--- src/rtl/plab5_mcore_mem_req_arbiter_pkg.sv ---
// rtl/plab5_mcore_mem_req_arbiter_pkg.sv - memory request field widths and cmsg layout helpers
package plab5_mcore_mem_req_arbiter_pkg;

  localparam int c_type_nbits = 3;

  typedef enum logic [2:0] {
    MEM_TYPE_READ  = 3'd0,
    MEM_TYPE_WRITE = 3'd1,
    MEM_TYPE_INIT  = 3'd2
  } mem_type_e;

  function automatic int len_nbits(input int data_nbits);
    return $clog2(data_nbits / 8);
  endfunction

  function automatic int cmsg_nbits(input int opaque_nbits, input int addr_nbits,
                                    input int data_nbits);
    return c_type_nbits + opaque_nbits + addr_nbits + len_nbits(data_nbits);
  endfunction

  // cmsg layout from the LSB up: len, addr, opaque, type
  function automatic int addr_lsb(input int data_nbits);
    return len_nbits(data_nbits);
  endfunction

  function automatic int opaque_lsb(input int addr_nbits, input int data_nbits);
    return len_nbits(data_nbits) + addr_nbits;
  endfunction

  function automatic int type_lsb(input int opaque_nbits, input int addr_nbits,
                                  input int data_nbits);
    return len_nbits(data_nbits) + addr_nbits + opaque_nbits;
  endfunction

endpackage

--- src/rtl/plab5_mcore_rr_arb.sv ---
// rtl/plab5_mcore_rr_arb.sv - round-robin arbiter: one-hot grant and next priority pointer
module plab5_mcore_rr_arb #(
  parameter  int p_num_reqs = 2,
  localparam int c_id_nbits = $clog2(p_num_reqs)
) (
  input  logic [p_num_reqs-1:0] i_req,
  input  logic                  i_en,
  input  logic [c_id_nbits-1:0] i_ptr,
  output logic [p_num_reqs-1:0] o_grant,
  output logic [c_id_nbits-1:0] o_id,
  output logic [c_id_nbits-1:0] o_ptr_next
);

  logic [c_id_nbits-1:0] w_idx;
  logic                  w_found;

  // Search starts at the pointer and wraps, so the first valid at/after it wins
  always_comb begin
    o_grant    = '0;
    o_id       = '0;
    w_idx      = '0;
    w_found    = 1'b0;
    for (int k = 0; k < p_num_reqs; k++) begin
      w_idx = c_id_nbits'((int'(i_ptr) + k) % p_num_reqs);
      if (i_en && !w_found && i_req[w_idx]) begin
        o_grant[w_idx] = 1'b1;
        o_id           = w_idx;
        w_found        = 1'b1;
      end
    end
    o_ptr_next = w_found ? c_id_nbits'((int'(o_id) + 1) % p_num_reqs) : i_ptr;
  end

endmodule

--- src/rtl/plab5_mcore_mem_req_arbiter.sv ---
// rtl/plab5_mcore_mem_req_arbiter.sv - round-robin memory request arbiter with id-stamped opaque and response steering
module plab5_mcore_mem_req_arbiter
  import plab5_mcore_mem_req_arbiter_pkg::*;
#(
  parameter  int p_num_reqs     = 2,
  parameter  int p_opaque_nbits = 8,
  parameter  int p_addr_nbits   = 32,
  parameter  int p_data_nbits   = 32,
  localparam int c_id_nbits     = $clog2(p_num_reqs),
  localparam int c_len_nbits    = len_nbits(p_data_nbits),
  localparam int c_cmsg_nbits   = cmsg_nbits(p_opaque_nbits, p_addr_nbits, p_data_nbits)
) (
  input  logic                               clk,
  input  logic                               reset,
  input  logic [c_type_nbits*p_num_reqs-1:0] req_type,
  input  logic [p_opaque_nbits*p_num_reqs-1:0] req_opaque,
  input  logic [p_addr_nbits*p_num_reqs-1:0] req_addr,
  input  logic [c_len_nbits*p_num_reqs-1:0]  req_len,
  input  logic [p_data_nbits*p_num_reqs-1:0] req_data,
  input  logic [p_num_reqs-1:0]              req_val,
  output logic [p_num_reqs-1:0]              req_rdy,
  output logic [c_cmsg_nbits-1:0]            mem_req_cmsg,
  output logic [p_data_nbits-1:0]            mem_req_data,
  output logic                               mem_req_val,
  input  logic                               mem_req_rdy,
  input  logic [p_opaque_nbits-1:0]          mem_resp_opaque,
  input  logic                               mem_resp_val,
  output logic                               mem_resp_rdy,
  output logic [p_num_reqs-1:0]              resp_val,
  input  logic [p_num_reqs-1:0]              resp_rdy
);

  logic                      r_val;
  logic [c_id_nbits-1:0]     r_ptr;
  logic [c_cmsg_nbits-1:0]   r_cmsg;
  logic [p_data_nbits-1:0]   r_data;

  logic                      w_can_load;
  logic [p_num_reqs-1:0]     w_grant;
  logic [c_id_nbits-1:0]     w_id;
  logic [c_id_nbits-1:0]     w_ptr_next;
  logic                      w_accept;
  logic [c_type_nbits-1:0]   w_sel_type;
  logic [p_opaque_nbits-1:0] w_sel_opaque;
  logic [p_addr_nbits-1:0]   w_sel_addr;
  logic [c_len_nbits-1:0]    w_sel_len;
  logic [p_data_nbits-1:0]   w_sel_data;
  logic [c_cmsg_nbits-1:0]   w_cmsg;
  logic [c_id_nbits-1:0]     w_resp_id;

  // Grants are masked while reset is asserted so req_rdy reads zero in reset
  assign w_can_load = (!r_val || mem_req_rdy) && reset;

  plab5_mcore_rr_arb #(
    .p_num_reqs (p_num_reqs)
  ) u_rr_arb (
    .i_req      (req_val),
    .i_en       (w_can_load),
    .i_ptr      (r_ptr),
    .o_grant    (w_grant),
    .o_id       (w_id),
    .o_ptr_next (w_ptr_next)
  );

  assign req_rdy  = w_grant;
  assign w_accept = |(w_grant & req_val);

  always_comb begin
    w_sel_type   = req_type[int'(w_id)*c_type_nbits +: c_type_nbits];
    w_sel_opaque = req_opaque[int'(w_id)*p_opaque_nbits +: p_opaque_nbits];
    w_sel_addr   = req_addr[int'(w_id)*p_addr_nbits +: p_addr_nbits];
    w_sel_len    = req_len[int'(w_id)*c_len_nbits +: c_len_nbits];
    w_sel_data   = req_data[int'(w_id)*p_data_nbits +: p_data_nbits];
    w_sel_opaque[c_id_nbits-1:0] = w_id;
    w_cmsg = {w_sel_type, w_sel_opaque, w_sel_addr, w_sel_len};
  end

  always_ff @(posedge clk or negedge reset) begin
    if (!reset) begin
      r_val  <= 1'b0;
      r_ptr  <= '0;
      r_cmsg <= '0;
      r_data <= '0;
    end else if (w_accept) begin
      r_val  <= 1'b1;
      r_ptr  <= w_ptr_next;
      r_cmsg <= w_cmsg;
      r_data <= w_sel_data;
    end else if (mem_req_rdy) begin
      r_val  <= 1'b0;
    end
  end

  assign mem_req_val  = r_val;
  assign mem_req_cmsg = r_cmsg;
  assign mem_req_data = r_data;

  // Low opaque bits carry the requester index stamped on the way out
  assign w_resp_id    = mem_resp_opaque[c_id_nbits-1:0];
  assign resp_val     = mem_resp_val ? (p_num_reqs'(1) << w_resp_id) : '0;
  assign mem_resp_rdy = resp_rdy[w_resp_id];

endmodule

--- config.mk ---
export PLATFORM = asap7
export DESIGN_NAME = plab5_mcore_mem_req_arbiter
export DESIGN_NICKNAME = d
export VERILOG_FILES = /design/src/rtl/plab5_mcore_mem_req_arbiter_pkg.sv /design/src/rtl/plab5_mcore_rr_arb.sv /design/src/rtl/plab5_mcore_mem_req_arbiter.sv
export SDC_FILE = /design/constraint.sdc
export NUM_CORES = 1
export LEC_CHECK = 0
export ABC_AREA = 1
export BUFFER_PORTS_ARGS = -buffer_cell BUFx2_ASAP7_75t_R
export CAP_MARGIN = 20
export CORE_ASPECT_RATIO = 0.7
export CORE_MARGIN = 1
export CORE_UTILIZATION = 57
export CORNER = TC
export DETAILED_ROUTE_END_ITERATION = 8
export PLACE_DENSITY = 0.87
export SYNTH_ARGS = -nofsm -noshare
export SYNTH_HDL_FRONTEND = slang
export SYNTH_SLANG_ARGS = --single-unit
export TNS_END_PERCENT = 20
--- constraint.sdc ---
# times in ps, capacitances in fF
create_clock -name clk -period 410 [get_ports clk]
set_input_delay 82 -clock clk [delete_from_list [all_inputs] [get_ports clk]]
set_output_delay 82 -clock clk [all_outputs]
set_load 1 [all_outputs]
==> results of run 1 <==
final cells by class:
| class | count | area, um2 |
|---|---|---|
| clock buffers | 13 | 1.44 |
| clock inverters | 2 | 0.175 |
| fillers | 713 | 45.4 |
| inverters | 85 | 3.86 |
| multi-input cells | 318 | 56.0 |
| flip-flops and latches | 79 | 29.9 |
| well taps | 78 | 2.27 |
| tie cells | 79 | 3.46 |
| repair buffers | 256 | 20.0 |
cells by family (layout without fill, tap and decap cells):
kind of cell / Yosys count / count (layout) / synth area share
other: 1 / 79 / 0.000456
buffers and inverters: 136 / 356 / 0.104
AO/OA/AOI/OAI: 83 / 83 / 0.100
AND/OR/NAND/NOR: 235 / 235 / 0.484
flip-flops: 79 / 79 / 0.312
metrics by stage:
step | setup slack (ps) | utilization | power (mW) | hold WS [ps]
after floorplan | 129 | - | 0.526 | 60.8
after global placement | 86.3 | 0.711 | 0.626 | 63.5
after detailed placement | 85.7 | 0.711 | 0.632 | 66.0
after CTS | 41.5 | 0.721 | 0.773 | 24.8
after global routing | 33.8 | 0.721 | 0.798 | 22.8
final | 25.8 | 0.721 | 0.771 | 26.9
routing by layer:
metal / global-route usage / vias to the layer above / share of wire
M2: 0.260 / 3358 / 0.33
M5: 0.0414 / 0 / 0.058
M3: 0.200 / 531 / 0.45
M1: - / 2228 / -
M7: 0 / - / 0
M6: 0 / 0 / 0
M4: 0.0567 / 134 / 0.16
where the power goes:
part	switching [mW]	internal, mW	total (mW)
Sequential	0.0142	0.250	0.265
Combinational	0.222	0.141	0.363
Clock	0.0783	0.0650	0.143
Total	0.314	0.456	0.771
worst max-delay path, cell delays in order, from the launching register on:
cell	delay, ps
DFFASRHQNx1	68
INVx1	20
AOI21x1	24
BUFx24	40
NAND3x1	83
NAND3x1	15
synth_stat cells (all sizes together):
cell type  instances  area [um2]
AND2               4       0.408
AO21               3       0.262
AOI21              2       0.233
BUF               51        6.20
DFFASRHQN         79        29.9
INV               85        3.75
NAND2              1      0.0875
NAND3            228        45.8
NOR2               2       0.175
OAI21             78        9.10
TIEHI              1      0.0437
placed cells by master (no fill, tap or decap), types with 2 or more instances in the layout:
| cell type | n |
|---|---|
| AND2x2 | 3 |
| OAI21x1 | 78 |
| BUFx24 | 2 |
| INVx1 | 84 |
| BUFx3 | 5 |
| NOR2x1 | 2 |
| BUFx4 | 9 |
| TIEHIx1 | 79 |
| NAND3x1 | 158 |
| BUFx10 | 3 |
| AO21x1 | 3 |
| DFFASRHQNx1 | 79 |
| NAND3x2 | 70 |
| BUFx2 | 245 |
| AOI21x1 | 2 |
| BUFx6f | 4 |
final timing paths:
kind | start | end | slack, ps | depth (start not counted)
hold / removal | mem_req_rdy | mem_req_val$_DFFE_PN0P_ | 27 | 2
setup reg to reg | r_ptr$_DFFE_PN0P_ | mem_req_data[14]$_DFFE_PN0P_ | 26 | 5
max in group asynchronous | reset | mem_req_data[18]$_DFFE_PN0P_ | 308 | 2
setup / recovery | r_ptr$_DFFE_PN0P_ | mem_req_data[14]$_DFFE_PN0P_ | 26 | 5
hold reg to reg | mem_req_val$_DFFE_PN0P_ | mem_req_val$_DFFE_PN0P_ | 66 | 1
min in group asynchronous | reset | mem_req_data[13]$_DFFE_PN0P_ | 50 | 2
sequential cells by signal (all words and copies together), names as in the netlist:
name	count
mem_req_cmsg	45
mem_req_data	32
mem_req_val	1
r_ptr	1
==> impl_metrics.py, run 1 <==
metrics = {
    "synth": {
        "ys_types": 18,
        "yosysSeqAreaShare": 0.312,
        "synthCells": 534,
        "postSynthAreaPerCell_um2": 0.180,
        "ys_ff_latch": 79,
        "yosysWarnings": 1,
        "synthesis.area_um2": 96.0,
    },
    "clock_tree": {
        "htreeDepth": 3,
        "ctsHoldBuffers": 0,
        "tritoncts": "built",
        "cts-root-buf": "BUFx4",
        "cts_setup_buffers": 0,
        "numCtsBuffers": 9,
        "cts.path.max_buffers": 2,
        "cts_sinks": 79,
        "clk_pin_slew_ps": 25,
        "post_cts_resized": 0,
        "clk_latency_ps": 64,
    },
    "placed_design": {
        "place_hpwl_um": 1540,
        "placed_area_um2": 116,
        "placed_cells": 895,
        "gp_congestion": 0.562,
        "io_buffers": 243,
    },
    "floorplan": {
        "chipWidth_um": 17.5,
        "core_um2": 163,
        "dieArea_um2": 225,
        "initial_core_util": 0.590,
        "ioPinCount": 253,
        "die_h_um": 12.9,
        "rows": 39,
    },
    "route": {
        "routedWlPerCell_um": 2.25,
        "drtIter0Drc": 99,
        "drt-total-wl_um": 2050,
        "m3_length_um": 923,
        "drc": 0,
        "wl_m2_um": 666,
        "wl_m4_um": 336,
        "drt-pass1-iter-count": 4,
        "via_per_inst": 6.87,
        "vias": 6251,
        "postRouteAntennaNets": 0,
    },
    "cells_and_area": {
        "syn2layout_area_growth_pct": 22.1,
        "diodes": 0,
        "final_area_um2": 117,
        "num-nets-final": 998,
        "drive_gt1_frac": 0.416,
        "fin_cells": 910,
    },
    "global_route": {
        "grt_max_degree": 80,
        "grt_usage": 0.112,
        "grt_pass1_vias": 6162,
        "grt.overflow.total": 0,
        "grt_pass1_wl_um": 3200,
    },
    "flow_run": {
        "drv_cap": 0,
    },
    "timing": {
        "max_slew.worst_pin.slew_ps": 420,
        "setup_viol": 0,
        "drv_slew": 29,
        "worst_clock_skew_ps": 4.25,
        "final.min_clock_period_ps": 384,
        "relSlewSlack": -0.313,
        "finalHoldViolations": 0,
        "fin_crit_sh": 0.937,
        "tns_ps": 0,
        "fmax_mhz": 2600,
        "rsz0062_at_grt": "no",
    },
    "critical_path": {
        "cp-end-kind": "flop",
        "crit_arrival_ps": 440,
        "cp_max_fo": 52,
        "critical_path_class": "reg2reg",
        "crit_path_start_kind": "flop",
        "cp_data_required_time_ps": 466,
    },
    "status": {
        "status": "finished with violations",
        "violations": "max-slew violations",
    },
    "hold_path": {
        "hold_class": "in2reg",
    },
    "power": {
        "p_leak_nw": 71.7,
        "vdd_ir_drop_max_uv": 2540,
        "power.density_nw_per_um2": 6580,
    },
}
Note: power is estimated with default switching activity, not from simulation.
==> run 2: changes to the inputs <==
clock period = 491 ps   (was 410 ps; I/O delays follow)
==> impl_metrics.py, run 2 (synthesis results as in run 1) <==
metrics = {
    "status": {
        "status": "finished clean",
    },
    "cells_and_area": {
        "num-nets-final": 997,
        "largest_reg_flops": 45,
        "fin_cells": 910,
        "final_cell_mix": "BUFx2, NAND3x1, INVx1",
        "final_common_cell": "BUFx2",
        "syn2layout_area_growth_pct": 21.7,
        "drive_gt1_frac": 0.416,
        "diodes": 0,
    },
    "clock_tree": {
        "tritoncts": "built",
        "ctsHoldBuffers": 0,
        "cts.path.max_buffers": 2,
        "clk_pin_slew_ps": 25,
        "cts_setup_buffers": 0,
        "cts-root-buf": "BUFx4",
        "numCtsBuffers": 9,
        "cts_sinks": 79,
        "clk_latency_ps": 65,
        "htreeDepth": 3,
        "post_cts_resized": 0,
    },
    "timing": {
        "relSlewSlack": 0.270,
        "worst_clock_skew_ps": 3.93,
        "setup_viol": 0,
        "fin_crit_sh": 0.787,
        "finalHoldViolations": 0,
        "rsz0062_at_grt": "no",
        "tns_ps": 0,
        "drv_slew": 0,
        "final.min_clock_period_ps": 387,
        "max_slew.worst_pin.slew_ps": 234,
        "fmax_mhz": 2590,
    },
    "route": {
        "wl_m2_um": 674,
        "via_per_inst": 6.92,
        "drt-total-wl_um": 2100,
        "drtIter0Drc": 114,
        "drt-pass1-iter-count": 6,
        "drc": 0,
        "routedWlPerCell_um": 2.31,
        "postRouteAntennaNets": 0,
        "wl_m4_um": 328,
        "m3_length_um": 970,
        "vias": 6301,
    },
    "critical_path": {
        "critPathMaxStageDelay_ps": 75,
        "worstPathCellList": "OAI21x1, INVx11, NAND2x1, INVx1, BUFx2",
        "r2r_cells": 5,
        "critical_path_class": "reg2out",
        "slowest_stage": "DFFASRHQNx1",
        "crit_arrival_ps": 288,
        "crit_path_start_kind": "flop",
        "cp_max_fo": 37,
        "cp-end-kind": "primary output",
        "cp_data_required_time_ps": 393,
    },
    "placed_design": {
        "io_buffers": 243,
        "place_hpwl_um": 1570,
        "placed_cells": 894,
        "gp_congestion": 0.560,
    },
    "global_route": {
        "grt.overflow.total": 0,
        "grt_max_degree": 80,
        "grt_usage": 0.115,
        "grt_pass1_wl_um": 3300,
        "grt_pass1_vias": 6403,
    },
    "floorplan": {
        "dieArea_um2": 225,
        "initial_core_util": 0.590,
        "chipWidth_um": 17.5,
        "ioPinCount": 253,
        "rows": 39,
        "die_h_um": 12.9,
        "core_um2": 163,
    },
    "hold_path": {
        "whs_path_depth": 2,
        "hold_class": "in2reg",
    },
    "power": {
        "vdd_ir_drop_max_uv": 2120,
        "p_leak_nw": 71.0,
        "power.density_nw_per_um2": 5520,
    },
    "flow_run": {
        "drv_cap": 0,
    },
}
==> run 2: cell types whose count changed in the layout (fill, tap and decap cells not counted) <==
cell    before  now
INVx5        1    0
BUFx10       3    5
BUFx2      245  244
BUFx6f       4    5
BUFx3        5    3
BUFx24       2    0
INVx4        0    3
==> run 2: layer usage <==
metal / vias to the layer above / share of wire / global-route usage
M1: 2222 / - / -
M2: 3456 / 0.32 / 0.249
M3: 499 / 0.46 / 0.218
M4: 124 / 0.16 / 0.0609
M5: 0 / 0.062 / 0.0428
M6: 0 / 0 / 0
M7: - / 0 / 0
==> run 2: per-stage QoR <==
stage | setup slack (ps) | hold slack [ps] | cell area [um2] | total power, mW | utilization
2_1_floorplan | 177 | 61.2 | 99.4 | 0.439 | -
3_3_place_gp | 134 | 63.6 | 115 | 0.520 | 0.708
3_5_place_dp | 131 | 64.2 | 115 | 0.526 | 0.708
4_1_cts | 97.0 | 41.1 | 117 | 0.647 | 0.718
5_1_grt | 86.5 | 37.3 | 117 | 0.668 | 0.718
6_report | 104 | 42.5 | 117 | 0.645 | 0.718
==> run 2: power by group <==
| group | leakage (nW) | total [mW] | switching [mW] | internal [mW] |
|---|---|---|---|---|
| clock | 2.07 | 0.124 | 0.0700 | 0.0540 |
| sequential | 13.4 | 0.221 | 0.0119 | 0.209 |
| combinational | 55.5 | 0.300 | 0.185 | 0.115 |
==> run 2: layout make-up <==
class / count / area [um2]
clock inverters: 4 / 0.335
multi-input cells: 318 / 56.0
well taps: 78 / 2.27
repair buffers: 255 / 19.5
clock buffers: 12 / 1.37
tie cells: 79 / 3.46
flip-flops and latches: 79 / 29.9
inverters: 85 / 3.86
fillers: 752 / 45.8
==> run 2: final timing paths <==
kind / start / endpoint / slack [ps]
max: mem_req_val$_DFFE_PN0P_ / req_rdy[0] / 104
min: mem_req_rdy / mem_req_val$_DFFE_PN0P_ / 42
max reg2reg: mem_req_val$_DFFE_PN0P_ / mem_req_data[28]$_DFFE_PN0P_ / 150
min reg2reg: mem_req_val$_DFFE_PN0P_ / mem_req_val$_DFFE_PN0P_ / 63
max in group asynchronous: reset / mem_req_cmsg[38]$_DFFE_PN0P_ / 383
min in group asynchronous: reset / mem_req_cmsg[34]$_DFFE_PN0P_ / 74
==> run 2: critical path: cells and delay by family, from the launching register on <==
family | cells | cell delay, ps
AO/OA/AOI/OAI | 1 | 49
buffers and inverters | 3 | 74
flip-flops | 1 | 75
AND/OR/NAND/NOR | 1 | 23
==> run 3: changes to the inputs <==
CORE_UTILIZATION = 53   (was 57)
PLACE_DENSITY = 0.81   (was 0.87)
clock period = 380 ps   (was 491 ps; I/O delays follow)
==> impl_metrics.py, run 3 (synthesis results as in run 1) <==
metrics = {
    "clock_tree": {
        "ctsHoldBuffers": 0,
        "tritoncts": "built",
        "numCtsBuffers": 9,
        "clk_latency_ps": 64,
        "cts.path.max_buffers": 2,
        "cts_setup_buffers": 0,
        "cts_sinks": 79,
        "cts-root-buf": "BUFx4",
        "post_cts_resized": 0,
        "htreeDepth": 3,
        "clk_pin_slew_ps": 24,
    },
    "critical_path": {
        "reg2reg_from": "mem_req_val$_DFFE_PN0P_",
        "critPathMaxStageDelay_ps": 75,
        "crit_arrival_ps": 283,
        "crit_cells": 5,
        "setup.worst_path.start": "mem_req_val$_DFFE_PN0P_",
        "regToRegEndpoint": "mem_req_data[8]$_DFFE_PN0P_",
        "cp-end-kind": "primary output",
        "slowest_stage": "DFFASRHQNx1",
        "r2r_cells": 4,
        "critical_path.top_delay_family": "flip-flops",
        "crit_buf_inv": 3,
        "endpoint": "req_rdy[0]",
        "cp_max_fo": 24,
        "worstPathCellList": "OAI21x1, INVx11, NAND2x1, INVx1, BUFx2",
        "cp_data_required_time_ps": 304,
        "critical_path_class": "reg2out",
        "rrSetupSlack_ps": 49,
        "crit_path_start_kind": "flop",
    },
    "cells_and_area": {
        "final_cell_mix": "BUFx2, NAND3x1, INVx1",
        "num-nets-final": 1001,
        "syn2layout_area_growth_pct": 23.1,
        "largest_reg_flops": 45,
        "drive_gt1_frac": 0.417,
        "final_common_cell": "BUFx2",
        "fill_cells": 839,
        "diodes": 0,
        "final_area_um2": 118,
    },
    "timing": {
        "final.min_clock_period_ps": 359,
        "setup_viol": 0,
        "fin_crit_sh": 0.946,
        "rsz0062_at_grt": "no",
        "fmax_mhz": 2780,
        "worst_clock_skew_ps": 2.98,
        "drv_slew": 0,
        "max_slew.worst_pin.slew_ps": 243,
        "finalHoldViolations": 0,
        "tns_ps": 0,
        "relSlewSlack": 0.240,
    },
    "power": {
        "vdd_ir_drop_max_uv": 3780,
        "power.density_nw_per_um2": 7130,
        "p_leak_nw": 73.0,
    },
    "route": {
        "postRouteAntennaNets": 0,
        "m3_length_um": 941,
        "via_per_inst": 6.85,
        "drt-pass1-iter-count": 6,
        "wl_m4_um": 330,
        "drtIter0Drc": 138,
        "routedWlPerCell_um": 2.30,
        "drt-total-wl_um": 2110,
        "drc": 0,
        "vias": 6273,
        "wl_m2_um": 732,
    },
    "floorplan": {
        "dieArea_um2": 240,
        "core_um2": 178,
        "die_h_um": 13.3,
        "rows": 41,
        "ioPinCount": 253,
        "initial_core_util": 0.540,
        "chipWidth_um": 18.1,
    },
    "placed_design": {
        "gp_congestion": 0.559,
        "place_hpwl_um": 1590,
        "placed_area_um2": 116,
        "io_buffers": 243,
    },
    "global_route": {
        "grt.overflow.total": 0,
        "grt_pass1_vias": 6225,
        "grt_usage": 0.107,
        "grt_max_degree": 80,
        "grt_pass1_wl_um": 3280,
    },
    "status": {
        "status": "finished clean",
    },
    "hold_path": {
        "hold_class": "in2reg",
    },
    "flow_run": {
        "drv_cap": 0,
    },
}
run 3: cell types whose count changed in the layout (fill, tap and decap cells not counted):
cell    previous run  this run
BUFx3              3         5
BUFx10             5         4
BUFx2            244       243
BUFx24             0         3
BUFx6f             5         6
INVx4              3         1
run 3: through the flow:
step                worst slack, ps  instances  utilization  power (mW)  hold WS, ps
CTS                            18.4        916        0.665       0.845         20.7
finish                         20.6        916        0.665       0.842         22.3
global placement               69.9        902        0.656       0.681         63.8
detailed placement             66.0        902        0.656       0.687         65.1
floorplan                       109        612            -       0.568         54.8
global route                   6.60        916        0.665       0.872         17.5
run 3: worst min path at each step:
| stage | start | to | slack (ps) | cells past startpoint |
|---|---|---|---|---|
| 2_1_floorplan | reset | mem_req_cmsg[0]$_DFFE_PN0P_ | 55 | 0 |
| 3_3_place_gp | mem_req_val$_DFFE_PN0P_ | mem_req_val$_DFFE_PN0P_ | 64 | 1 |
| 3_5_place_dp | mem_req_val$_DFFE_PN0P_ | mem_req_val$_DFFE_PN0P_ | 65 | 1 |
| 4_1_cts | mem_req_rdy | mem_req_val$_DFFE_PN0P_ | 21 | 2 |
| 5_1_grt | mem_req_rdy | mem_req_val$_DFFE_PN0P_ | 18 | 2 |
| 6_report | mem_req_rdy | mem_req_val$_DFFE_PN0P_ | 22 | 2 |
run 3: layout make-up:
| type | count | area, um2 | share of cell area |
|---|---|---|---|
| Tap cell | 82 | 2.39 | 0.0202 |
| Inverter | 85 | 3.86 | 0.0327 |
| Clock buffer | 12 | 1.50 | 0.0127 |
| Clock inverter | 2 | 0.160 | 0.00136 |
| Multi-Input combinational cell | 318 | 56.0 | 0.474 |
| Tie cell | 79 | 3.46 | 0.0293 |
| Timing Repair Buffer | 259 | 20.7 | 0.176 |
| Sequential cell | 79 | 29.9 | 0.254 |
run 3: where the power goes:
group,total (mW),internal [mW],switching (mW),leakage [nW]
logic,0.394,0.153,0.241,57.5
clock network,0.162,0.0757,0.0865,2.11
registers,0.286,0.270,0.0157,13.4
total,0.842,0.499,0.343,73.0
run 3: per-layer routing:
metal / vias to the layer above / global-route usage / part of all wire
M5: 0 / 0.0320 / 0.049
M6: 0 / 0 / 0
M2: 3387 / 0.253 / 0.35
M1: 2231 / - / -
M3: 526 / 0.191 / 0.45
M4: 129 / 0.0575 / 0.16
M7: - / 0 / 0
